===== config.mk =====
export PLATFORM = ihp-sg13g2
export DESIGN_NAME = slow_access_timer
export DESIGN_NICKNAME = d
export VERILOG_FILES = /design/src/rtl/slow_access_timer.sv
export SDC_FILE = /design/constraint.sdc
export NUM_CORES = 1
export LEC_CHECK = 0
export BUFFER_PORTS_ARGS = -buffer_cell sg13g2_buf_4
export CORE_AREA = 18 18 81 84
export DETAILED_ROUTE_END_ITERATION = 10
export DIE_AREA = 0 0 99 102
export PLACE_DENSITY = 0.45
export SLEW_MARGIN = 15
export SYNTH_ARGS = -nofsm -noshare
export SYNTH_HDL_FRONTEND = slang
export SYNTH_SLANG_ARGS = --single-unit

===== constraint.sdc =====
create_clock -name CLK -period 1.3 [get_ports CLK]
set_clock_uncertainty 0.1 [all_clocks]
set_input_delay 0.13 -clock CLK [delete_from_list [all_inputs] [get_ports CLK]]
set_output_delay 0.13 -clock CLK [all_outputs]
set_load 0.01 [all_outputs]

===== src/rtl/slow_access_timer.sv =====
// Slow-access timer: forces the accelerator to stock speed while a
// slowdown-enabled device is accessed, then holds it slow for a programmable
// number of timebase ticks after the bus cycle ends.
module slow_access_timer (
    input  logic       CLK,
    input  logic       nPOR,
    input  logic       BACT,
    input  logic       IACKCS,
    input  logic       VIACS,
    input  logic       IWMCS,
    input  logic       SCCCS,
    input  logic       SCSICS,
    input  logic       SndCS,
    input  logic       SlowIACK,
    input  logic       SlowVIA,
    input  logic       SlowIWM,
    input  logic       SlowSCC,
    input  logic       SlowSCSI,
    input  logic       SlowSnd,
    input  logic       SlowClockGate,
    input  logic [3:0] SlowTimeout,
    input  logic       TimeoutTick,
    output logic       Slow,
    output logic       ClockGate,
    output logic [3:0] SlowCnt
);

    typedef enum logic [1:0] {
        StIdle   = 2'd0,
        StAccess = 2'd1,
        StHold   = 2'd2
    } state_e;

    state_e     state_q, state_d;
    logic [3:0] cnt_q, cnt_d;
    logic       bactr_q;
    logic       armed_q;
    logic       slow_q;
    logic       gate_q;
    logic       sel_slow;
    logic       hit;

    assign sel_slow = (IACKCS & SlowIACK) | (VIACS & SlowVIA) | (IWMCS & SlowIWM) |
                      (SCCCS & SlowSCC) | (SCSICS & SlowSCSI) | (SndCS & SlowSnd);

    // armed_q stays low after reset until BACT has been seen low, so a bus
    // cycle already in flight at reset release is not taken as a new edge.
    assign hit = BACT & ~bactr_q & armed_q & sel_slow;

    // Bus-cycle edge tracking.
    always_ff @(posedge CLK or negedge nPOR) begin
        if (!nPOR) begin
            bactr_q <= 1'b0;
            armed_q <= 1'b0;
        end else begin
            bactr_q <= BACT;
            if (!BACT) begin
                armed_q <= 1'b1;
            end
        end
    end

    // Next-state and hold-off counter logic.
    always_comb begin
        state_d = state_q;
        cnt_d   = cnt_q;
        unique case (state_q)
            StIdle: begin
                cnt_d = 4'd0;
                if (hit) begin
                    state_d = StAccess;
                end
            end
            StAccess: begin
                // Reload on bus-cycle end; a tick in this cycle is ignored.
                if (!BACT) begin
                    cnt_d   = SlowTimeout;
                    state_d = (SlowTimeout != 4'd0) ? StHold : StIdle;
                end
            end
            StHold: begin
                // A retrigger wins over a coincident tick.
                if (hit) begin
                    state_d = StAccess;
                end else if (TimeoutTick) begin
                    if (cnt_q <= 4'd1) begin
                        cnt_d   = 4'd0;
                        state_d = StIdle;
                    end else begin
                        cnt_d = cnt_q - 4'd1;
                    end
                end
            end
            default: begin
                state_d = StIdle;
                cnt_d   = 4'd0;
            end
        endcase
    end

    // State, counter and registered outputs.
    always_ff @(posedge CLK or negedge nPOR) begin
        if (!nPOR) begin
            state_q <= StIdle;
            cnt_q   <= 4'd0;
            slow_q  <= 1'b0;
            gate_q  <= 1'b0;
        end else begin
            state_q <= state_d;
            cnt_q   <= cnt_d;
            slow_q  <= (state_d != StIdle);
            gate_q  <= (state_d != StIdle) & SlowClockGate;
        end
    end

    assign Slow      = slow_q;
    assign ClockGate = gate_q;
    assign SlowCnt   = cnt_q;

endmodule

After elaboration in Yosys (flattened, before gate mapping):

Index checks and enable logic that the tools add are counted.
Widths: inputs -> output; s select.

* add/subtract/negate cells: 1
* $lt $le $gt $ge: 1
* equal/unequal tests: 5
* mux-type cells: 12
* bitwise logic cells: 16
* reductions and logical operators: 4

Operators with widths (number)
* $mux 4: 4
* $mux 2: 6
* $and 1x1->1: 10
* $pmux 4 s2: 1
* $ne 2x2->1 const B: 3
* $pmux 2 s3: 1
* $or 1x1->1: 5
* $le 4x1->1 const B: 1
* $reduce_bool 4->1: 1
* $sub 4x1->4 const B: 1
* $reduce_and 3->1: 1
* $eq 2x1->1 const B: 1
* $eq 2x2->1 const B: 1
* $logic_not 2->1: 1
* $reduce_bool 2->1: 1
* $not 1->1: 1

* flip-flop bits (word level): 10
* input bits: 21

Longest topological paths before layout:

Gate-level depths: netlist of the first run.

* depth after elaboration: 11
* depth in mapped cells: 6
* depth with buffers taken out: 5

Worst setup path before layout of the first run:

Ideal clock, no wire load.

* kind: reg2reg
* start point: reg cnt_q[3], in the netlist SlowCnt[3]
* end point: reg gate_q, in the netlist ClockGate
* setup time: 123 ps
* arrival time: 727 ps
* path slack: 350 ps
* stages on the path, launching flop included: 6
* path buffers: 0
* cells stage by stage: dfrbpq_1 > nor3_1 > a21o_1 > a22oi_1 > a221oi_1 > nor2b_1

* word-level cells in the longest chain between the ends: 7

RTL lines
* start, declared: RTL line 35 `logic [3:0] cnt_q, cnt_d;`
* start signal, assigned: RTL line 110 `cnt_q <= cnt_d;`
* $le 4x1->1: RTL line 86 `if (cnt_q <= 4'd1) begin`
* $mux 2: RTL line 86
* $mux 2: RTL line 85 `end else if (TimeoutTick) begin`
* $mux 2: RTL line 83 `if (hit) begin`
* $pmux 2 s3: RTL line 67 `unique case (state_q)`
* named net state_d[1]: RTL line 34 `state_e state_q, state_d;`
* $reduce_bool 2->1: RTL line 112 `gate_q <= (state_d != StIdle) & SlowClockGate;`
* $and 1x1->1: RTL line 112
* end signal, assigned: RTL line 112
* end, declared: RTL line 39 `logic gate_q;`

The timed path passes the listed nets, and every way through them passes these cells.
A chain may end at the register's enable or synchronous reset.

Final worst setup path of the first run:

* start point: in BACT
* end point: reg cnt_q[1], in the netlist SlowCnt[1]

* word-level cells in the longest chain between the ends: 5

RTL lines
* start, declared: RTL line 7 `input logic BACT,`
* $and 1x1->1 (3 in series): RTL line 48 `assign hit = BACT & ~bactr_q & armed_q & sel_slow;`
* $ne 2x2->1 (no source line)
* $reduce_and 3->1 (no source line) *

Every way passes the cells marked *; elsewhere a longest branch is shown, timed or not.

==> results.toml, run 1 <==
[status]
outcome = "completed"

[route]
routed_wl_microns = 2640
drc_errors = 0
ant_nets = 0
wire_per_inst_microns = 25.9
first_iter_violations = 61
first_pass_iters = 4
vias = 623
vias_per_cell = 6.11

[floorplan]
num_tap_cells = 0
fp.dieH_microns = 102
io_pins = 27
die_w_microns = 99
fp.dieArea_sq_mm = 0.0101
initial_utilization_pct = 26.7
num_rows = 17
core_area_sq_mm = 0.00401

[critical_path]
r2r_cells = 5
cp-start-kind = "input pin"
startpoint = "BACT"
reg2reg_from = "SlowCnt[2]$_DFFE_PN0P_"
worstSetupEndpoint = "SlowCnt[1]$_DFFE_PN0P_"
reg2reg_to = "SlowCnt[1]$_DFFE_PN0P_"
cp-end-kind = "flip-flop"
critPathRequiredTime_ps = 1230
r2r_slack_ps = 240
critPathArrivalTime_ps = 1120
worstSetupPathType = "in2reg"
worst-path-max-fanout = 7

[final_layout]
final_common_cell = "buf_4"
drive_gt1_share_pct = 31.4
mostFrequentLayoutCells = "buf_4, dfrbpq_1, a22oi_1"
final_area_sq_mm = 0.00151
syn2layout_area_growth_pct = 41.4
antenna_cells = 0
fin_nets = 125

[cts]
clk_path_buf_depth = 2
clockRootBuffer = "buf_2"
worstSkewPairLatency_ps = 160
tritoncts = "done"
clk_pin_slew_ps = 60
cts.sinks = 10
postCtsSetupBuffers = 0
htree_levels = 1
cts_made_buffers = 3

[sta]
hold_slack_ps = 38.0
tns_ps = 0
timing.slew.headroom_pct = 91.0
timing.final.ws_setup_ps = 111
hold_viol_final = 0
rsz0062_at_grt = "no"
drv_fanout = 0
slew_viol_final = 0
setup_violations = 0
fmax_mhz = 841
layout_worst_path_cycle_share_pct = 91.5
post-route-min-period_ps = 1190
worst-slew-pin-transition_ps = 225

[logic_synthesis]
synth_xor_area_share_pct = 0
muxShareOfSynthArea_pct = 1.70
ys_ff_latch = 10
synth_largest_area_cell = "dfrbpq_1"
synth_area_sq_mm = 0.00107
synth.distinct_cells = 22
synth_comb_area_leader = "simple AND/OR/NAND/NOR gates"
avgSynthCellArea_sq_um = 15.7
yosysWarnings = 1
synth_area_leaders = "dfrbpq_1, a22oi_1, o21ai_1"
netlist_instances = 68
synth.yosys.seq_area_share_pct = 45.9
synth.top_cell.area_share_pct = 45.9
post_synth_and_or_nand_nor_area_fraction_pct = 26.3
synth_compound_area_share_pct = 21.9
syn_nets = 89

[hold_path]
hold_path.class = "in2reg"

[global_routing]
overflow = 0
grt_max_degree = 8
grt_first_pass_wirelength_microns = 4280
antenna_found_initial = 0
grt_pass1_vias = 690
grtUsageTotal_pct = 3.93

[pwr]
leakage_nw = 165
ir_drop_uv = 4380
fin_total_pwr_mw = 0.764
pwr_density_cell_mw_per_mm2 = 506

[placed_design]
place_congestion = 0.538
dpl_worst_slack_ps = 165
place_area_sq_mm = 0.00145
hpwl_microns = 2190
portBuffers = 26

[flow_run]
max-cap-violations = 0
==> where the power goes <==
group | total [mW] | switching, mW | internal [mW]
registers | 0.470 | 0.0198 | 0.450
logic | 0.183 | 0.0831 | 0.0997
clock network | 0.111 | 0.0649 | 0.0460
==> synthesized netlist by cell type, drive strengths merged <==
library cell and n:
a21oi 3, or4 1, a22oi 9, nand2b 2, nor3 5, nor2 4
a21o 2, nor4 3, nand3 1, o21ai 6, buf 1, dfrbpq 10
nor2b 3, nand3b 2, and2 1, a221oi 2, nand2 7, inv 4
or2 1, mux2 1
==> area by class of cell <==
class                           instances  area (sq um)
Multi-Input combinational cell         53           533
Fill cell                             262          2500
Sequential cell                        10           490
Clock buffer                            3          27.2
Timing Repair Buffer                   32           439
Inverter                                4          21.8
==> critical path, cell delays in order <==
cell	delay (ps)
dlygate4sd3_1	350
buf_4	110
nand2_1	80
nor2_1	110
and2_2	170
nor4_1	60
nor3_1	110
==> cell families after synthesis <==
family / count (synthesis)
AO/OA/AOI/OAI: 22
flip-flops: 10
multiplexers: 1
buffers and inverters: 5
AND/OR/NAND/NOR: 30
==> flip-flops by register name, summed over array words and instances, names as in the netlist <==
name and cells:
Slow 1, state_q 2, ClockGate 1, armed_q 1
SlowCnt 4, bactr_q 1
==> worst min path at each step <==
stage	start	end	slack, ps	cells past startpoint
6_report	SlowTimeout[0]	SlowCnt[0]$_DFFE_PN0P_	40	3
5_1_grt	SlowTimeout[0]	SlowCnt[0]$_DFFE_PN0P_	30	3
4_1_cts	SlowClockGate	ClockGate$_DFF_PN0_	7	2
3_5_place_dp	BACT	bactr_q$_DFF_PN0_	150	1
3_3_place_gp	BACT	bactr_q$_DFF_PN0_	150	1
2_1_floorplan	BACT	bactr_q$_DFF_PN0_	60	0
==> metal layers <==
layer   part of all wire, %  up-vias  wire length, microns  track usage (%)
Metal5                    0        -                     0                0
Metal4                  1.5        0                    40                0
Metal3                   45       11                  1200             6.28
Metal2                   53      282                  1400             9.78
Metal1                    -      330                     -                -
==> what timing repair did <==
action / in CTS / in global routing
resized for setup: 0 / 0
endpoints found under the hold margin: 1 / 1
hold buffers: 1 / 1
==> metrics by stage <==
| stage | cells | utilization, % |
|---|---|---|
| 2_1_floorplan | 68 | - |
| 3_3_place_gp | 97 | 36.2 |
| 3_5_place_dp | 97 | 36.2 |
| 4_1_cts | 101 | 37.3 |
| 5_1_grt | 102 | 37.7 |
| 6_report | 102 | 37.7 |
Note: power is estimated with default switching activity, not from simulation.
==> inputs of run 2 (changes only) <==
--- a/config.mk
+++ b/config.mk
@@ -5,6 +5,7 @@
 export SDC_FILE = /design/constraint.sdc
 export NUM_CORES = 1
 export LEC_CHECK = 0
+export ABC_AREA = 1
 export BUFFER_PORTS_ARGS = -buffer_cell sg13g2_buf_4
 export CORE_AREA = 18 18 81 84
 export DETAILED_ROUTE_END_ITERATION = 10
==> run 2 against run 1 <==
Sequential power rose by 6.8%; clock power barely moved; synthesized area fell by 1.5%; wire length fell by 17%; via count fell by 11%; critical path type unchanged; cell area fell by 2.0%; first-iteration DRC count fell by 70%.
==> results.toml, run 2 <==
[route]
vias_per_cell = 4.97
route.metal4.wl_microns = 17
wl_metal2_microns = 1260
drc_errors = 0
routed_wl_microns = 2190
first_pass_iters = 4
wire_per_inst_microns = 19.7
first_iter_violations = 18
route.metal3.wl_microns = 912
ant_nets = 0
vias = 552

[pwr]
ir_drop_uv = 4690
leakage_nw = 165
pwr_density_cell_mw_per_mm2 = 552

[logic_synthesis]
syn_nets = 101
synth_common_cells = "nand2_1, dfrbpq_1, inv_1, nand3_1, nor2_1"
synth.top_cell.area_share_pct = 46.6
synth_largest_area_cell = "dfrbpq_1"
netlist_instances = 80
ys_ff_latch = 10
yosysWarnings = 1
synth_area_sq_mm = 0.00105
synth.distinct_cells = 16
ys.flop_type = "dfrbpq_1"
synth.yosys.seq_area_share_pct = 46.6
synth_area_leaders = "dfrbpq_1, nand2_1, nand3_1"
yosysMostFrequentCell = "nand2_1"
avgSynthCellArea_sq_um = 13.2

[cts]
cts_made_buffers = 3
htree_levels = 1
tritoncts = "done"
cts-resized-gates = 0
worstSkewPairLatency_ps = 160
clk_path_buf_depth = 2
clk_pin_slew_ps = 50
cts.sinks = 10
clockRootBuffer = "buf_2"

[sta]
worst-slew-pin-transition_ps = 238
tns_ps = 0
drv_fanout = 0
hold_viol_final = 0
timing.slew.headroom_pct = 90.5
slew_viol_final = 0
setup_violations = 0
post-route-min-period_ps = 1190
fmax_mhz = 841
rsz0062_at_grt = "no"
layout_worst_path_cycle_share_pct = 91.4
timing.final.ws_setup_ps = 111

[floorplan]
fp.dieArea_sq_mm = 0.0101
core_area_sq_mm = 0.00401
initial_utilization_pct = 26.2
fp.dieH_microns = 102
num_rows = 17
io_pins = 27
die_w_microns = 99
num_tap_cells = 0

[hold_path]
min_path_cells = 2
hold_path.class = "in2reg"

[critical_path]
crit_family = "simple AND/OR/NAND/NOR gates"
slowest_stage = "dlygate4sd3_1"
crit_path_frequent_cell = "nand2_1"
r2r_cells = 6
max_stage_delay_ps = 350
path_cells = "dlygate4sd3_1, buf_4, inv_4, nor3_2, nand3_1, nand2_2, nand2_1, nand2_1"
worstSetupPathType = "in2reg"
critPathRequiredTime_ps = 1240
path_buf_inv = 3
cp-end-kind = "flip-flop"
cp-start-kind = "input pin"
crit_cells = 8
worst-path-max-fanout = 5
critPathArrivalTime_ps = 1130

[placed_design]
portBuffers = 26
dpl_worst_slack_ps = 332
place_area_sq_mm = 0.00144
place_congestion = 0.510
hpwl_microns = 1890
dp.cells = 107

[final_layout]
mostFrequentLayoutCells = "nand2_1, buf_4, dfrbpq_1, inv_1, nand3_1"
final_common_cell = "nand2_1"
drive_gt1_share_pct = 32.4
fin_nets = 134
fillers = 273
syn2layout_area_growth_pct = 40.7
stdcell_count = 111
fin_util_pct = 36.9
antenna_cells = 0
final_area_sq_mm = 0.00148
largest_reg_flops = 4

[global_routing]
overflow = 0
grt_pass1_vias = 603
grt_max_degree = 9
grt_first_pass_wirelength_microns = 3580
antenna_found_initial = 0
grtUsageTotal_pct = 3.26

[status]
outcome = "completed"

[flow_run]
max-cap-violations = 0
==> run 2: cell count changes after synthesis, moves of 3 or more <==
cell     before  now
nor3_1        5    1
nand3_1       1    9
nor4_1        3    0
a22oi_1       9    1
nand2_1       7   29
inv_4         0    3
inv_1         4   10
==> run 2: worst paths after layout <==
kind / startpoint / slack, ps / endpoint
setup / recovery: BACT / 110 / SlowCnt[2]$_DFFE_PN0P_
hold / removal: SlowClockGate / 20 / ClockGate$_DFF_PN0_
setup reg to reg: state_q[0]$_DFF_PN0_ / 330 / SlowCnt[1]$_DFFE_PN0P_
hold reg to reg: armed_q$_DFFE_PN0N_ / 190 / armed_q$_DFFE_PN0N_
max in group asynchronous: nPOR / 760 / ClockGate$_DFF_PN0_
min in group asynchronous: nPOR / 50 / SlowCnt[0]$_DFFE_PN0P_
==> run 2: logic make-up after synthesis <==
group	count (synthesis)	synth area share (%)
simple gates	50	38.4
buf+inv	13	8.28
flops	10	46.6
compound gates	6	5.34
xor+xnor	1	1.38
==> run 2: per-stage QoR <==
stage          hold WS (ps)  total power, mW
3_5_place_dp            145            0.718
2_1_floorplan          62.2            0.607
3_3_place_gp            142            0.720
5_1_grt                8.79            0.860
6_report               18.9            0.818
4_1_cts                12.7            0.826
==> run 2: per-layer routing <==
layer / vias up / part of all wire (%) / global-route usage (%)
Metal5: - / 0 / 0
Metal4: 0 / 0.78 / 0
Metal3: 4 / 42 / 5.31
Metal1: 317 / - / -
Metal2: 231 / 57 / 7.99
==> run 2: repair_timing <==
action / CTS / global route
hold endpoints to repair: 1 / 0
hold buffers: 1 / 0
setup buffers: 0 / 0
==> run 2: report_power, final <==
group	internal [mW]	switching, mW	total [mW]
Combinational	0.110	0.0985	0.209
Clock	0.0459	0.0615	0.108
Sequential	0.475	0.0265	0.502
==> run 2: cell type report <==
type,instances,area (sq um),share of cell area [%]
sequential,10,490,33.1
timing repair buffer,28,401,27.1
multi-input combinational,57,475,32.1
clock buffer,3,27.2,1.84
inverter,13,87.1,5.88
==> inputs of run 3 (changes only) <==
--- a/config.mk
+++ b/config.mk
@@ -10,7 +10,6 @@
 export CORE_AREA = 18 18 81 84
 export DETAILED_ROUTE_END_ITERATION = 10
 export DIE_AREA = 0 0 99 102
-export PLACE_DENSITY = 0.45
 export SLEW_MARGIN = 15
 export SYNTH_ARGS = -nofsm -noshare
 export SYNTH_HDL_FRONTEND = slang
==> run 3 against run 2 <==
Maximum frequency up 4.2%; total power is 0.44% lower; wire length barely moved; core utilization grew 0.36 points; setup slack improved by 48 ps; via count increased by 1.8%; critical endpoint unchanged; first-iteration DRC count up 72%; die area unchanged; critical path type unchanged; register-to-register slack barely moved.
==> results.toml, run 3 (synthesis gave the netlist of run 2 again) <==
[status]
outcome = "completed"

[critical_path]
worstSetupPathType = "in2reg"
reg2reg_from = "state_q[0]$_DFF_PN0_"
cp-start-kind = "input pin"
r2r_slack_ps = 330
reg2reg_to = "SlowCnt[0]$_DFFE_PN0P_"
critPathArrivalTime_ps = 1080
worst-path-max-fanout = 5
critPathRequiredTime_ps = 1240
r2r_cells = 7
cp-end-kind = "flip-flop"

[sta]
rsz0062_at_grt = "no"
post-route-min-period_ps = 1140
hold_slack_ps = 25.3
tns_ps = 0
slew_viol_final = 0
hold_viol_final = 0
setup_violations = 0
worst-slew-pin-transition_ps = 227
layout_worst_path_cycle_share_pct = 87.8
timing.slew.headroom_pct = 90.9
fmax_mhz = 876
drv_fanout = 0

[floorplan]
num_tap_cells = 0
io_pins = 27
initial_utilization_pct = 26.2
fp.dieH_microns = 102
core_area_sq_mm = 0.00401
num_rows = 17
fp.dieArea_sq_mm = 0.0101
die_w_microns = 99

[global_routing]
antenna_found_initial = 0
grt_first_pass_wirelength_microns = 3520
grt_pass1_vias = 573
overflow = 0
grtUsageTotal_pct = 3.17
grt_max_degree = 9

[cts]
cts_made_buffers = 3
clk_path_buf_depth = 2
cts.sinks = 10
cts-resized-gates = 0
worstSkewPairLatency_ps = 160
tritoncts = "done"
htree_levels = 1
clockRootBuffer = "buf_2"
clk_pin_slew_ps = 50

[final_layout]
mostFrequentLayoutCells = "nand2_1, buf_4, dfrbpq_1, inv_1, nand3_1"
antenna_cells = 0
syn2layout_area_growth_pct = 42.1
fillers = 271
drive_gt1_share_pct = 33.0
final_common_cell = "nand2_1"
final_area_sq_mm = 0.00150
fin_nets = 135
fin_util_pct = 37.3
largest_reg_flops = 4

[route]
vias = 562
wire_per_inst_microns = 19.5
first_pass_iters = 4
first_iter_violations = 31
drc_errors = 0
vias_per_cell = 5.02
routed_wl_microns = 2190
ant_nets = 0

[placed_design]
place_congestion = 0.452
place_area_sq_mm = 0.00144
portBuffers = 26
hpwl_microns = 1940

[pwr]
fin_total_pwr_mw = 0.814
leakage_nw = 165
ir_drop_uv = 1990
pwr_density_cell_mw_per_mm2 = 545

[hold_path]
holdPathEnd = "ClockGate$_DFF_PN0_"
hp-start = "SlowClockGate"
min_path_cells = 2
hold_path.class = "in2reg"

[flow_run]
max-cap-violations = 0
[run 3: changes by cell type in the layout (fill, tap and decap cells not counted)]
| cell | previous run | this run |
|---|---|---|
| buf_4 | 26 | 27 |
[run 3: critical path, cell delays in order]
cell           delay [ps]
dlygate4sd3_1         350
buf_4                 100
inv_4                  30
nor3_2                130
nand3_1               100
buf_4                 100
nand2_2                50
nand2_1                60
nand2_1                40
[run 3: cell type report]
type | count | area (sq um) | area share [%]
Sequential cell | 10 | 490 | 32.8
Multi-Input combinational cell | 57 | 475 | 31.8
Timing Repair Buffer | 29 | 415 | 27.8
Inverter | 13 | 87.1 | 5.83
Clock buffer | 3 | 27.2 | 1.82
[run 3: per-layer routing]
metal   vias up  global-route usage (%)  routed length, microns
Metal2      239                    8.32                    1290
Metal5        -                       0                       0
Metal3        2                    4.72                     884
Metal4        0                       0                      13
Metal1      321                       -                       -
[run 3: worst max-delay path by stage]
stage	from	endpoint	slack, ps
2_1_floorplan	SlowCnt[0]$_DFFE_PN0P_	SlowCnt[2]$_DFFE_PN0P_	430
3_3_place_gp	BACT	SlowCnt[2]$_DFFE_PN0P_	340
3_5_place_dp	BACT	SlowCnt[2]$_DFFE_PN0P_	320
4_1_cts	BACT	SlowCnt[0]$_DFFE_PN0P_	110
5_1_grt	BACT	Slow$_DFF_PN0_	70
6_report	BACT	SlowCnt[2]$_DFFE_PN0P_	160
[run 3: where the power goes]
part	total [mW]	switching, mW	internal, mW
combinational	0.208	0.0964	0.111
sequential	0.503	0.0271	0.476
clock	0.104	0.0582	0.0458
[run 3: metrics by stage]
stage / std cells / worst slack (ps)
4_1_cts: 111 / 112
3_3_place_gp: 107 / 337
6_report: 112 / 159
3_5_place_dp: 107 / 323
5_1_grt: 112 / 74.6
2_1_floorplan: 80 / 432
[run 3: repair_timing]
item,in CTS,in global routing
hold buffers,1,0
setup endpoints to repair,0,2
setup buffers,0,1
endpoints found under the hold margin,1,0
